==> src/rtl/mux_4_to_1_scanner_if.sv <==
// Bus bundle for the 4-to-1 scanner: four raw data lines plus mode/select in,
// sampled value, channel index, strobes and per-channel snapshot out.
interface mux_4_to_1_scanner_if;
    logic       i_Data0;
    logic       i_Data1;
    logic       i_Data2;
    logic       i_Data3;
    logic       i_Auto;
    logic       i_Sel0;
    logic       i_Sel1;
    logic       o_Data;
    logic [1:0] o_Sel;
    logic       o_Sample_Valid;
    logic       o_Change;
    logic [3:0] o_Snapshot;

    modport master (
        output i_Data0, i_Data1, i_Data2, i_Data3, i_Auto, i_Sel0, i_Sel1,
        input  o_Data, o_Sel, o_Sample_Valid, o_Change, o_Snapshot
    );

    modport slave (
        input  i_Data0, i_Data1, i_Data2, i_Data3, i_Auto, i_Sel0, i_Sel1,
        output o_Data, o_Sel, o_Sample_Valid, o_Change, o_Snapshot
    );
endinterface

==> src/rtl/mux_4_to_1_scanner.sv <==
// Samples one of four asynchronous 1-bit inputs per tick, either round-robin
// or by manual select, and reports value, channel, strobes and a snapshot.
module mux_4_to_1_scanner #(
    parameter int unsigned SCAN_LIMIT  = 4194303,
    parameter int unsigned SYNC_STAGES = 2
) (
    input logic                 i_Clk,
    input logic                 i_Rst_L,
    mux_4_to_1_scanner_if.slave bus
);
    localparam logic [23:0] LIMIT = 24'(SCAN_LIMIT);

    // Bit order: {sel1, sel0, auto, data3, data2, data1, data0}
    logic [6:0]                  raw;
    logic [SYNC_STAGES-1:0][6:0] sync_q;
    logic [6:0]                  synced;
    logic [3:0]                  data_sync;
    logic                        auto_sync;
    logic [1:0]                  man_sel;

    logic [23:0] count;
    logic        tick;
    logic [1:0]  nsel;

    logic        data_q;
    logic [1:0]  sel_q;
    logic        valid_q;
    logic        change_q;
    logic [3:0]  snap_q;

    assign raw = {bus.i_Sel1, bus.i_Sel0, bus.i_Auto,
                  bus.i_Data3, bus.i_Data2, bus.i_Data1, bus.i_Data0};

    assign synced    = sync_q[SYNC_STAGES-1];
    assign data_sync = synced[3:0];
    assign auto_sync = synced[4];
    assign man_sel   = synced[6:5];

    // NOTE: reset is sampled on the clock edge only; synchronisers are cleared
    // too so stale pin levels cannot leak into the first samples after reset.
    always_ff @(posedge i_Clk) begin
        if (!i_Rst_L) begin
            sync_q <= '0;
        end else begin
            // NOTE: non-blocking so every stage shifts from its pre-edge value.
            sync_q <= {sync_q[SYNC_STAGES-2:0], raw};
        end
    end

    assign tick = (count == LIMIT);

    always_ff @(posedge i_Clk) begin
        if (!i_Rst_L) begin
            count <= '0;
        end else if (tick) begin
            count <= '0;
        end else begin
            count <= count + 24'd1;
        end
    end

    always_comb begin
        // NOTE: default first so no path leaves nsel unassigned (no latch).
        nsel = man_sel;
        if (auto_sync) begin
            nsel = sel_q + 2'd1;
        end
    end

    always_ff @(posedge i_Clk) begin
        if (!i_Rst_L) begin
            data_q   <= 1'b0;
            sel_q    <= 2'd3;
            valid_q  <= 1'b0;
            change_q <= 1'b0;
            snap_q   <= '0;
        end else begin
            valid_q  <= tick;
            change_q <= 1'b0;
            if (tick) begin
                sel_q        <= nsel;
                data_q       <= data_sync[nsel];
                snap_q[nsel] <= data_sync[nsel];
                // Compared against the snapshot bit as it stood before this sample
                change_q     <= data_sync[nsel] ^ snap_q[nsel];
            end
        end
    end

    assign bus.o_Data         = data_q;
    assign bus.o_Sel          = sel_q;
    assign bus.o_Sample_Valid = valid_q;
    assign bus.o_Change       = change_q;
    assign bus.o_Snapshot     = snap_q;
endmodule

==> src/flat_wrapper.sv <==
// flat-port wrapper written by rule: the top's interface ports become plain ports
module mux_4_to_1_scanner_flat 
#(
    parameter int unsigned SCAN_LIMIT  = 4194303,
    parameter int unsigned SYNC_STAGES = 2
)
  (i_Clk, i_Rst_L, bus_i_Data0, bus_i_Data1, bus_i_Data2, bus_i_Data3, bus_i_Auto, bus_i_Sel0, bus_i_Sel1, bus_o_Data, bus_o_Sel, bus_o_Sample_Valid, bus_o_Change, bus_o_Snapshot);
  mux_4_to_1_scanner_if bus_i ();
  input logic i_Clk;
  input logic i_Rst_L;
  input wire logic [$bits(bus_i.i_Data0)-1:0] bus_i_Data0;
  input wire logic [$bits(bus_i.i_Data1)-1:0] bus_i_Data1;
  input wire logic [$bits(bus_i.i_Data2)-1:0] bus_i_Data2;
  input wire logic [$bits(bus_i.i_Data3)-1:0] bus_i_Data3;
  input wire logic [$bits(bus_i.i_Auto)-1:0] bus_i_Auto;
  input wire logic [$bits(bus_i.i_Sel0)-1:0] bus_i_Sel0;
  input wire logic [$bits(bus_i.i_Sel1)-1:0] bus_i_Sel1;
  output wire logic [$bits(bus_i.o_Data)-1:0] bus_o_Data;
  output wire logic [$bits(bus_i.o_Sel)-1:0] bus_o_Sel;
  output wire logic [$bits(bus_i.o_Sample_Valid)-1:0] bus_o_Sample_Valid;
  output wire logic [$bits(bus_i.o_Change)-1:0] bus_o_Change;
  output wire logic [$bits(bus_i.o_Snapshot)-1:0] bus_o_Snapshot;
  assign bus_i.i_Data0 = bus_i_Data0;
  assign bus_i.i_Data1 = bus_i_Data1;
  assign bus_i.i_Data2 = bus_i_Data2;
  assign bus_i.i_Data3 = bus_i_Data3;
  assign bus_i.i_Auto = bus_i_Auto;
  assign bus_i.i_Sel0 = bus_i_Sel0;
  assign bus_i.i_Sel1 = bus_i_Sel1;
  assign bus_o_Data = bus_i.o_Data;
  assign bus_o_Sel = bus_i.o_Sel;
  assign bus_o_Sample_Valid = bus_i.o_Sample_Valid;
  assign bus_o_Change = bus_i.o_Change;
  assign bus_o_Snapshot = bus_i.o_Snapshot;
  mux_4_to_1_scanner #(.SCAN_LIMIT(SCAN_LIMIT), .SYNC_STAGES(SYNC_STAGES)) u_core (.i_Clk(i_Clk), .i_Rst_L(i_Rst_L), .bus(bus_i));
endmodule
==> config.mk <==
export PLATFORM = ihp-sg13g2
export DESIGN_NAME = mux_4_to_1_scanner_flat
export DESIGN_NICKNAME = d
export VERILOG_FILES = /design/src/rtl/mux_4_to_1_scanner_if.sv /design/src/rtl/mux_4_to_1_scanner.sv /design/src/flat_wrapper.sv
export SDC_FILE = /design/constraint.sdc
export NUM_CORES = 1
export LEC_CHECK = 0
export BUFFER_PORTS_ARGS = -buffer_cell sg13g2_buf_2
export CELL_PAD_IN_SITES_DETAIL_PLACEMENT = 0
export CELL_PAD_IN_SITES_GLOBAL_PLACEMENT = 1
export CORE_ASPECT_RATIO = 1.2
export CORE_UTILIZATION = 44
export DETAILED_ROUTE_END_ITERATION = 6
export GPL_ROUTABILITY_DRIVEN = 0
export PLACE_DENSITY_LB_ADDON = 0.25
export SETUP_SLACK_MARGIN = 0.1
export SYNTH_ARGS = -nofsm -noshare
export SYNTH_HDL_FRONTEND = slang
export SYNTH_SLANG_ARGS = --single-unit
==> constraint.sdc <==
create_clock -name i_Clk -period 1.3 [get_ports i_Clk]
set_clock_uncertainty 0.1 [all_clocks]
set_input_delay 0.13 -clock i_Clk [delete_from_list [all_inputs] [get_ports i_Clk]]
set_output_delay 0.13 -clock i_Clk [all_outputs]
set_load 0.02 [all_outputs]
==> results of run 1 <==
[worst max path at each step]
| stage | startpoint | end | slack, ns | cells after the start |
|---|---|---|---|---|
| final | u_core.count[10] | u_core.bus.o_Snapshot[1] | 0.04 | 7 |
| after global routing | u_core.count[0] | u_core.count[19] | -0.05 | 6 |
| after CTS | u_core.count[1] | u_core.bus.o_Snapshot[1] | 0.02 | 7 |
| after detailed placement | u_core.count[0] | u_core.count[19] | -0.02 | 6 |
| after global placement | u_core.count[0] | u_core.count[19] | -0.02 | 6 |
| after floorplan | u_core.count[9] | u_core.bus.o_Sel[0] | 0.05 | 6 |
[layout by cell type (no fill, tap or decap), drive strengths merged]
master / instances
and4: 3
nand2: 16
mux4: 2
nand3: 10
a21oi: 6
nand3b: 1
inv: 7
nor3: 3
o21ai: 2
buf: 86
or3: 1
xor2: 13
xnor2: 12
nor2b: 3
nand2b: 8
nand4: 11
mux2: 2
nor2: 24
tiehi: 47
and2: 22
dlygate4sd3: 8
dfrbpq: 47
nor4: 3
and3: 5
or2: 1
[power by group through the flow]
| stage | combinational, mW | clock, mW | sequential [mW] |
|---|---|---|---|
| 2_1_floorplan | 0.0730 | 0 | 2.00 |
| 3_3_place_gp | 0.0855 | 0 | 2.00 |
| 3_5_place_dp | 0.0862 | 0 | 2.00 |
| 4_1_cts | 0.110 | 0.659 | 1.97 |
| 5_1_grt | 0.126 | 0.706 | 1.97 |
| 6_report | 0.114 | 0.636 | 1.98 |
[logic make-up (layout without fill, tap and decap cells)]
kind of cell	Yosys count	after routing	synth area share, %
and+or+nand+nor	111	111	25.1
DFF	47	47	57.0
xor gates and xnor gates	25	25	8.98
buffers and inverters	14	101	4.09
AOI/OAI and AO/OA	8	8	1.93
muxes	4	4	2.78
other	1	47	0.180
[repair_timing]
action                                 in CTS  in global routing
hold buffers                                8                  0
endpoints found under the hold margin       9                  0
pin swaps                                  25                  8
gates resized for setup                    22                  8
setup endpoints to repair                  31                 33
setup buffers                              12                  1
[stage by stage]
stage                     total power [mW]  utilization, %  worst slack [ns]
after global placement                2.09            53.9           -0.0181
after floorplan                       2.08               -            0.0502
after global routing                  2.81            60.5           -0.0537
after detailed placement              2.09            53.9           -0.0223
final                                 2.73            60.5            0.0376
after CTS                             2.74            60.0            0.0196
[state kept, by name, indices dropped and copies added (netlist names)]
name,cells
u_core.bus.o_Data,1
u_core.bus.o_Sample_Valid,1
u_core.sync_q,7
u_core.bus.o_Change,1
u_core.synced,7
u_core.bus.o_Snapshot,4
u_core.bus.o_Sel,2
u_core.count,24
[worst max-delay path, stage by stage (launching register included)]
cell      delay, ns
dfrbpq_1       0.19
and3_2         0.16
nand3_1        0.13
nor4_2         0.19
buf_8          0.13
buf_16         0.07
nand4_1        0.10
nand2b_1       0.07
[cell type report]
| class | count | area, um^2 | share of cell area, % |
|---|---|---|---|
| tie | 47 | 341 | 6.36 |
| inverter | 6 | 32.7 | 0.609 |
| timing repair buffer | 79 | 815 | 15.2 |
| sequential | 47 | 2310 | 43.0 |
| clock inverter | 1 | 5.44 | 0.101 |
| multi-input combinational | 148 | 1690 | 31.5 |
| clock buffer | 15 | 174 | 3.25 |
[per-layer routing]
metal	vias to the layer above	routed length [um]	GRT usage (%)	part of all wire [%]
Metal1	954	-	-	-
Metal2	689	3400	12.9	58
Metal3	10	2460	7.88	42
Metal4	0	39	0	0.66
Metal5	-	0	0	0
==> impl_metrics.ini, run 1 <==
[clock_network]
clock_path_buffers = 2
cts_num_sinks = 47
clkSlewWorstSetupHoldPaths_ns = 0.05
cts_tree = done
cts_made_buffers = 9
clockRootBuffer = buf_4
cts_max_level = 3
clk_latency_ns = 0.23

[finish]
drive_above_1_share_pct = 22.2
n_antenna_cell = 0
fill_cells = 461
final_area_um2 = 5370
nNetsFinal = 347
final_cells = 343
syn2layout_area_growth_pct = 32.8

[routing]
post_drt_wl_per_cell_um = 17.2
ant_nets = 0
num_vias = 1653
routed_wl_um = 5900
drtIter0Drc = 101
via_per_inst = 4.82
firstDrtPassIters = 4
drc = 0

[die]
die_y_um = 140
io_pins = 18
initial_core_util_pct = 45.6
coreArea_um2 = 8870
dieArea_um2 = 17100
die_w_um = 122
num_rows = 27
tap-cell-count = 0

[global_route]
grt_pass1_wl_um = 9650
grt_util_all_layers_pct = 5.03
grt_start_max_net_pins = 9
grt_pass1_vias = 1704
antenna_found_initial = 0
overflow = 0

[logic_synthesis]
synthesis.area_um2 = 4040
yosysSeqAreaShare_pct = 57.0
synthMostInstantiatedCell = dfrbpq_1
syn_inst = 210
avgSynthCellArea_um2 = 19.2
synth_ff_type = dfrbpq_1
synth_warnings = 1
synth_seq_cells = 47
synth.distinct_cells = 30
synth_top_area_cell = dfrbpq_1
yosys.area.top_type_share_pct = 57.0
synth_commonest_cells = dfrbpq_1 (47), nor2_1 (24), and2_1 (22), nand2_1 (16), xor2_1 (13)
synth_top_cells_by_area = dfrbpq_1 (57%), and2_1 (4.9%), xor2_1 (4.7%), nor2_1 (4.3%), xnor2_1 (4.3%)

[sta]
drv_fanout = 0
tightest_slew_ns = 0.210
setup_violations = 0
slew_violations = 0
finalCritPeriodShare_pct = 97.1
fin_crit_ns = 1.26
relSlewSlack_pct = 91.6
rsz0062_at_grt = yes
hold_violations = 0
hold_slack_ns = 0.165
max_freq_mhz = 792
setup_tns_ns = 0

[hold_path]
holdCritStartpoint = u_core.sync_q[4]
hold_path.class = reg -> reg
hold_end = u_core.synced[4]
min_path_cells = 1

[critical_path]
cp_max_fo = 7
end_kind = flop
reg2reg_slack_ns = 0.04
rr_endpoint = u_core.bus.o_Snapshot[1]
worst-setup-path-type = reg -> reg
timing.rr.start = u_core.count[10]
required_ns = 1.31
startpoint_type = flop
cp_data_arrival_time_ns = 1.27
r2r_cells = 7

[placement]
dpl_cell_area_um2 = 4780
io_buffers = 17
dp.cells = 306
hpwl_um = 4150

[power]
netSwitchingFraction_pct = 14.4
p_seq_share_pct = 72.5
pwr-share-clk_pct = 23.3
p_int_mw = 2.33
powerDensity_nw_per_um2 = 508
p_leak_nw = 249
pwr-share-comb_pct = 4.2
peakVddDrop_mv = 5.46
p_switching_mw = 0.391

[status]
status = completed

[flow_run]
max-cap-violations = 0
No activity file was read; power rests on OpenSTA's default activity.
==> run 2: changes to the inputs <==
==> constraint.sdc (replaced) <==
create_clock -name i_Clk -period 1.3 [get_ports i_Clk]
set_clock_uncertainty 0.1 [all_clocks]
set_input_delay 0.26 -clock i_Clk [delete_from_list [all_inputs] [get_ports i_Clk]]
set_output_delay 0.26 -clock i_Clk [all_outputs]
set_load 0.02 [all_outputs]
==> run 2 against run 1 <==
Net effect: worst hold slack lost 0.087 ns; largest power group unchanged; setup slack lost 0.0065 ns; clock power is essentially flat; cell area shrank 1.6%; utilization shrank 0.98 points; wire length shrank 2.9%; clock-buffer cell count is the same; total power shrank 0.47%; via count shrank 0.97%; cell count shrank 1.5%; sequential share of layout area grew 0.74 points; global-route usage shrank 0.22 points; critical path type unchanged.
==> impl_metrics.ini, run 2 (synthesized netlist as in run 1, its figures left out) <==
[status]
status = completed

[sta]
slew_violations = 0
setup_violations = 0
fin_crit_ns = 1.27
rsz0062_at_grt = yes
relSlewSlack_pct = 92.1
max_freq_mhz = 788
setup_tns_ns = 0
drv_fanout = 0
hold_violations = 0
tightest_slew_ns = 0.199
finalCritPeriodShare_pct = 97.6

[power]
netSwitchingFraction_pct = 14.3
p_switching_mw = 0.387
p_seq_share_pct = 72.9
pwr-share-comb_pct = 3.7
peakVddDrop_mv = 4.75
powerDensity_nw_per_um2 = 514
p_int_mw = 2.33
pwr-share-clk_pct = 23.4
p_leak_nw = 251

[clock_network]
cts_max_level = 3
cts_hold_buf = 0
cts_made_buffers = 9
cts_tree = done
clock_path_buffers = 2
clockRootBuffer = buf_4
cts_num_sinks = 47
clkSlewWorstSetupHoldPaths_ns = 0.05
clk_latency_ns = 0.23

[die]
initial_core_util_pct = 45.6
num_rows = 27
die_w_um = 122
io_pins = 18
die_y_um = 140
dieArea_um2 = 17100
coreArea_um2 = 8870
tap-cell-count = 0

[critical_path]
crit_path_cell_trace = and4_2 > nand2_2 > nor4_2 > buf_8 > nand3_1 > mux2_1
required_ns = 1.32
slowest_stage = and4_2
end_kind = flop
slowest_delay_ns = 0.22
startpoint_type = flop
worst-setup-path-type = reg -> reg
setup.worst_path.start = u_core.count[19]
r2r_cells = 6
reg2reg_slack_ns = 0.03
crit_path_end = u_core.bus.o_Snapshot[3]
cp_max_fo = 5
timing.rr.start = u_core.count[19]
cp_data_arrival_time_ns = 1.29
rr_endpoint = u_core.bus.o_Snapshot[3]

[finish]
syn2layout_area_growth_pct = 30.6
final_cells = 338
drive_above_1_share_pct = 24.0
most-common-layout-cells = tiehi (47), dfrbpq_1 (44), buf_1 (43), buf_2 (30), and2_1 (22)
register_area_um2 = 2310
fill_cells = 475
regMostFlops = u_core.count
nNetsFinal = 342
multiInputGateArea_um2 = 1690
final_common_cell = tiehi
largest_reg_flops = 24
n_antenna_cell = 0

[routing]
wl_metal3_um = 2370
ant_nets = 0
drtIter0Drc = 81
drc = 0
routed_wl_um = 5730
metal2Wirelength_um = 3340
firstDrtPassIters = 4
num_vias = 1637
via_per_inst = 4.84
post_drt_wl_per_cell_um = 17.0
wl_metal4_um = 22

[placement]
io_buffers = 17
hpwl_um = 4110
dp.cells = 306

[global_route]
overflow = 0
grt_start_max_net_pins = 9
grt_util_all_layers_pct = 4.81
grt_pass1_wl_um = 9310
grt_pass1_vias = 1666
antenna_found_initial = 0

[hold_path]
hold_path.class = in -> reg

[flow_run]
max-cap-violations = 0
==> run 2: area by class of cell <==
class / instances / share of cell area [%]
Inverter: 6 / 0.619
Clock buffer: 15 / 3.30
Tie cell: 47 / 6.46
Clock inverter: 1 / 0.103
Timing Repair Buffer: 74 / 13.8
Sequential cell: 47 / 43.7
Multi-Input combinational cell: 148 / 32.0
==> run 2: worst min-delay path by stage <==
stage / startpoint / depth (start not counted) / to / slack, ns
detailed placement: u_core.sync_q[2] / 1 / u_core.synced[2] / 0.15
CTS: bus_i_Auto / 2 / u_core.sync_q[4] / 0.07
global placement: u_core.sync_q[4] / 1 / u_core.synced[4] / 0.15
finish: bus_i_Auto / 2 / u_core.sync_q[4] / 0.08
global route: bus_i_Sel1 / 2 / u_core.sync_q[6] / 0.05
floorplan: u_core.sync_q[0] / 1 / u_core.synced[0] / 0.15
==> run 2: per-layer routing <==
layer | up-vias | track usage [%] | share of wire, %
Metal5 | - | 0 | 0
Metal2 | 685 | 13.0 | 58
Metal4 | 0 | 0 | 0.38
Metal1 | 942 | - | -
Metal3 | 10 | 7.11 | 41
==> run 2: stage by stage <==
| step | utilization [%] | hold slack (ns) | cell area, um^2 | total power [mW] | setup slack [ns] |
|---|---|---|---|---|---|
| after floorplan | - | 0.149 | 4430 | 2.08 | 0.0502 |
| after global placement | 54.0 | 0.152 | 4780 | 2.09 | -0.0287 |
| after detailed placement | 54.0 | 0.153 | 4780 | 2.09 | -0.0271 |
| after CTS | 58.3 | 0.0663 | 5170 | 2.72 | 0.0397 |
| after global routing | 59.5 | 0.0531 | 5280 | 2.79 | -0.0534 |
| final | 59.5 | 0.0773 | 5280 | 2.71 | 0.0311 |
==> run 2: critical path: cells and delay by family (launching register included) <==
kind / cells / cell delay, ns
flops: 1 / 0.19
mux: 1 / 0.16
simple gates: 4 / 0.58
buf+inv: 1 / 0.13
==> run 2: repair_timing <==
item                       in CTS  in global routing
gates resized for setup        19                 17
pin swaps                      22                 14
setup endpoints to repair      31                 33
setup buffers                  13                  3
==> run 2: power groups by stage <==
stage               logic, mW  registers, mW  clock network (mW)
floorplan              0.0730           2.00                   0
global placement       0.0858           2.00                   0
detailed placement     0.0864           2.00                   0
CTS                    0.0945           1.97               0.650
global route            0.113           1.98               0.704
finish                  0.101           1.98               0.635
==> run 3: changes to the inputs <==
--- a/config.mk
+++ b/config.mk
@@ -5,11 +5,12 @@
 export SDC_FILE = /design/constraint.sdc
 export NUM_CORES = 1
 export LEC_CHECK = 0
+export ABC_AREA = 1
 export BUFFER_PORTS_ARGS = -buffer_cell sg13g2_buf_2
 export CELL_PAD_IN_SITES_DETAIL_PLACEMENT = 0
 export CELL_PAD_IN_SITES_GLOBAL_PLACEMENT = 1
 export CORE_ASPECT_RATIO = 1.2
-export CORE_UTILIZATION = 44
+export CORE_UTILIZATION = 42
 export DETAILED_ROUTE_END_ITERATION = 6
 export GPL_ROUTABILITY_DRIVEN = 0
 export PLACE_DENSITY_LB_ADDON = 0.25
==> run 3 against run 2 <==
Net effect: setup slack worse by 0.72 ns; critical path depth increased by 16; largest cell class unchanged; the run now ends with negative setup slack unresolved; cell area is 0.86% higher; utilization increased by 0.85 points; clock power shrank 3.6%; maximum frequency down 36%; cell count up 14%; combinational power up 5%; register-to-register slack worse by 0.72 ns; sequential power hardly changed; sequential cell count unchanged; global-route usage rose by 0.44 points.
==> impl_metrics.ini, run 3 <==
[status]
status = complete, but fails checks
violations = negative setup slack

[finish]
register_area_um2 = 2310
fin_util_pct = 60.4
regMostFlops = u_core.count
fill_cells = 490
syn2layout_area_growth_pct = 39.5
most-common-layout-cells = buf_1 (66), tiehi (47), dfrbpq_1 (45), inv_1 (43), nand2_1 (30)
nNetsFinal = 388
final_common_cell = buf_1
largest_reg_flops = 24
drive_above_1_share_pct = 22.7
multiInputGateArea_um2 = 1380
n_antenna_cell = 0

[sta]
finalCritPeriodShare_pct = 153
fin_crit_ns = 1.99
rsz0062_at_grt = yes
hold_slack_ns = 0.0734
relSlewSlack_pct = 91.4
setup_violations = 33
drv_fanout = 0
slew_violations = 0
max_freq_mhz = 502
tightest_slew_ns = 0.215
hold_violations = 0
worst_slack_ns = -0.694

[power]
netSwitchingFraction_pct = 13.8
pwr-share-clk_pct = 22.7
peakVddDrop_mv = 4.48
p_switching_mw = 0.371
p_leak_nw = 240
pwr-share-comb_pct = 3.9
p_seq_share_pct = 73.3
p_int_mw = 2.32
powerDensity_nw_per_um2 = 506
finalPower_mw = 2.69

[logic_synthesis]
synth_warnings = 1
syn_inst = 233
yosysSeqAreaShare_pct = 60.3
synthesis.area_um2 = 3820
synth_top_area_cell = dfrbpq_1
synth_top_cells_by_area = dfrbpq_1 (60%), nor2_1 (7.6%), inv_1 (6.1%), nor3_1 (5.9%), nand2_1 (5.9%)
synth_commonest_cells = dfrbpq_1 (47), inv_1 (43), nor2_1 (40), nand2_1 (31), nor3_1 (25)
synth.distinct_cells = 20
synth_ff_type = dfrbpq_1
avgSynthCellArea_um2 = 16.4
yosys.area.top_type_share_pct = 60.3
synthMostInstantiatedCell = dfrbpq_1
synth_seq_cells = 47

[clock_network]
cts_made_buffers = 9
cts_hold_buf = 0
clock_path_buffers = 2
cts_tree = done
cts_max_level = 3
clk_latency_ns = 0.23
clockRootBuffer = buf_4
cts_num_sinks = 47
clkSlewWorstSetupHoldPaths_ns = 0.05

[critical_path]
timing.rr.start = u_core.count[2]
critPathBufInv = 18
reg2reg_slack_ns = -0.69
slowest_delay_ns = 0.19
path_common_cell = buf_1
r2r_cells = 22
end_kind = flop
path_delay_family = buffers and inverters
cp_data_arrival_time_ns = 2.00
cp_max_fo = 2
required_ns = 1.31
worst-setup-path-type = reg -> reg
crit_path_cell_trace = nand3_1 > buf_1 > buf_2 > buf_1 > buf_1 > buf_1 > buf_1 > buf_1 > buf_1 > buf_1 > buf_1 > buf_1 > buf_2 > buf_2 > buf_1 > buf_1 > buf_1 > buf_2 > buf_8 > nor2_2 > nor2_2 > nor3_2
slowest_stage = dfrbpq_1
rr_endpoint = u_core.count[4]
startpoint_type = flop

[global_route]
grt_util_all_layers_pct = 5.25
grt_start_max_net_pins = 9
antenna_found_initial = 0
grt_pass1_vias = 1748
grt_pass1_wl_um = 9850
overflow = 0

[routing]
routed_wl_um = 6110
num_vias = 1696
firstDrtPassIters = 5
ant_nets = 0
metal2Wirelength_um = 3800
wl_metal4_um = 112
drtIter0Drc = 114
wl_metal3_um = 2190
via_per_inst = 4.42
post_drt_wl_per_cell_um = 15.9
drc = 0

[die]
tap-cell-count = 0
initial_core_util_pct = 43.3
io_pins = 18
dieArea_um2 = 17000
die_y_um = 139
die_w_um = 122
coreArea_um2 = 8820
num_rows = 27

[placement]
io_buffers = 17
hpwl_um = 4300
place_ws_ns = -0.531

[hold_path]
holdCritStartpoint = bus_i_Data0
hold_end = u_core.sync_q[0]
min_path_cells = 3
hold_path.class = in -> reg

[flow_run]
max-cap-violations = 0
-- run 3: tightest hold or removal path, cell delays in order --
cell and delay [ns]:
buf_2 0.06, nand2_1 0.03, inv_1 0.02
-- run 3: final cells by class --
class,count,area share [%]
flip-flops and latches,47,43.3
multi-input cells,137,26.0
repair buffers,94,16.4
tie cells,47,6.41
inverters,43,4.50
clock buffers,15,3.27
clock inverters,1,0.102
-- run 3: what timing repair did --
action                                  CTS  global route
pin swaps                                 2             9
endpoints found under the setup margin   33            33
setup buffers                            21             3
gates resized for setup                   6            48
cloned                                    0             0
-- run 3: per-stage QoR --
step | cell area (um^2) | TNS [ns] | instances
after floorplan | 4160 | -19.84 | 279
after global placement | 4630 | -13.99 | 344
after detailed placement | 4630 | -16.02 | 344
after CTS | 4990 | -16.27 | 381
after global routing | 5320 | -24.69 | 384
final | 5320 | -18.13 | 384
-- run 3: kinds of logic (layout without fill, tap and decap cells) --
logic type,count (synthesis),after routing,synth area share [%]
and+or+nand+nor,129,129,28.7
buffers and inverters,48,153,8.37
DFF,47,47,60.3
AOI/OAI and AO/OA,6,6,1.61
xor gates and xnor gates,2,2,0.761
other,1,47,0.190
-- run 3: worst max-delay path by stage --
stage | startpoint | end | slack (ns) | cells past startpoint
floorplan | u_core.count[0] | u_core.count[9] | -0.64 | 12
global placement | u_core.count[2] | u_core.bus.o_Snapshot[0] | -0.48 | 12
detailed placement | u_core.count[0] | u_core.bus.o_Snapshot[0] | -0.53 | 12
CTS | u_core.count[0] | u_core.bus.o_Sel[1] | -0.54 | 13
global route | u_core.count[2] | u_core.count[4] | -0.82 | 22
finish | u_core.count[2] | u_core.count[4] | -0.69 | 22
-- run 3: power by group through the flow --
stage	Sequential [mW]	Combinational [mW]	Clock, mW
detailed placement	2.00	0.0794	0
CTS	1.97	0.0817	0.641
floorplan	2.00	0.0534	0
global placement	2.00	0.0781	0
finish	1.97	0.106	0.612
global route	1.97	0.121	0.697
-- run 3: per-layer routing --
metal	track usage (%)	vias up	part of all wire, %
Metal1	-	1014	-
Metal2	14.0	661	62
Metal3	7.55	21	36
Metal4	0	0	1.8
Metal5	0	-	0
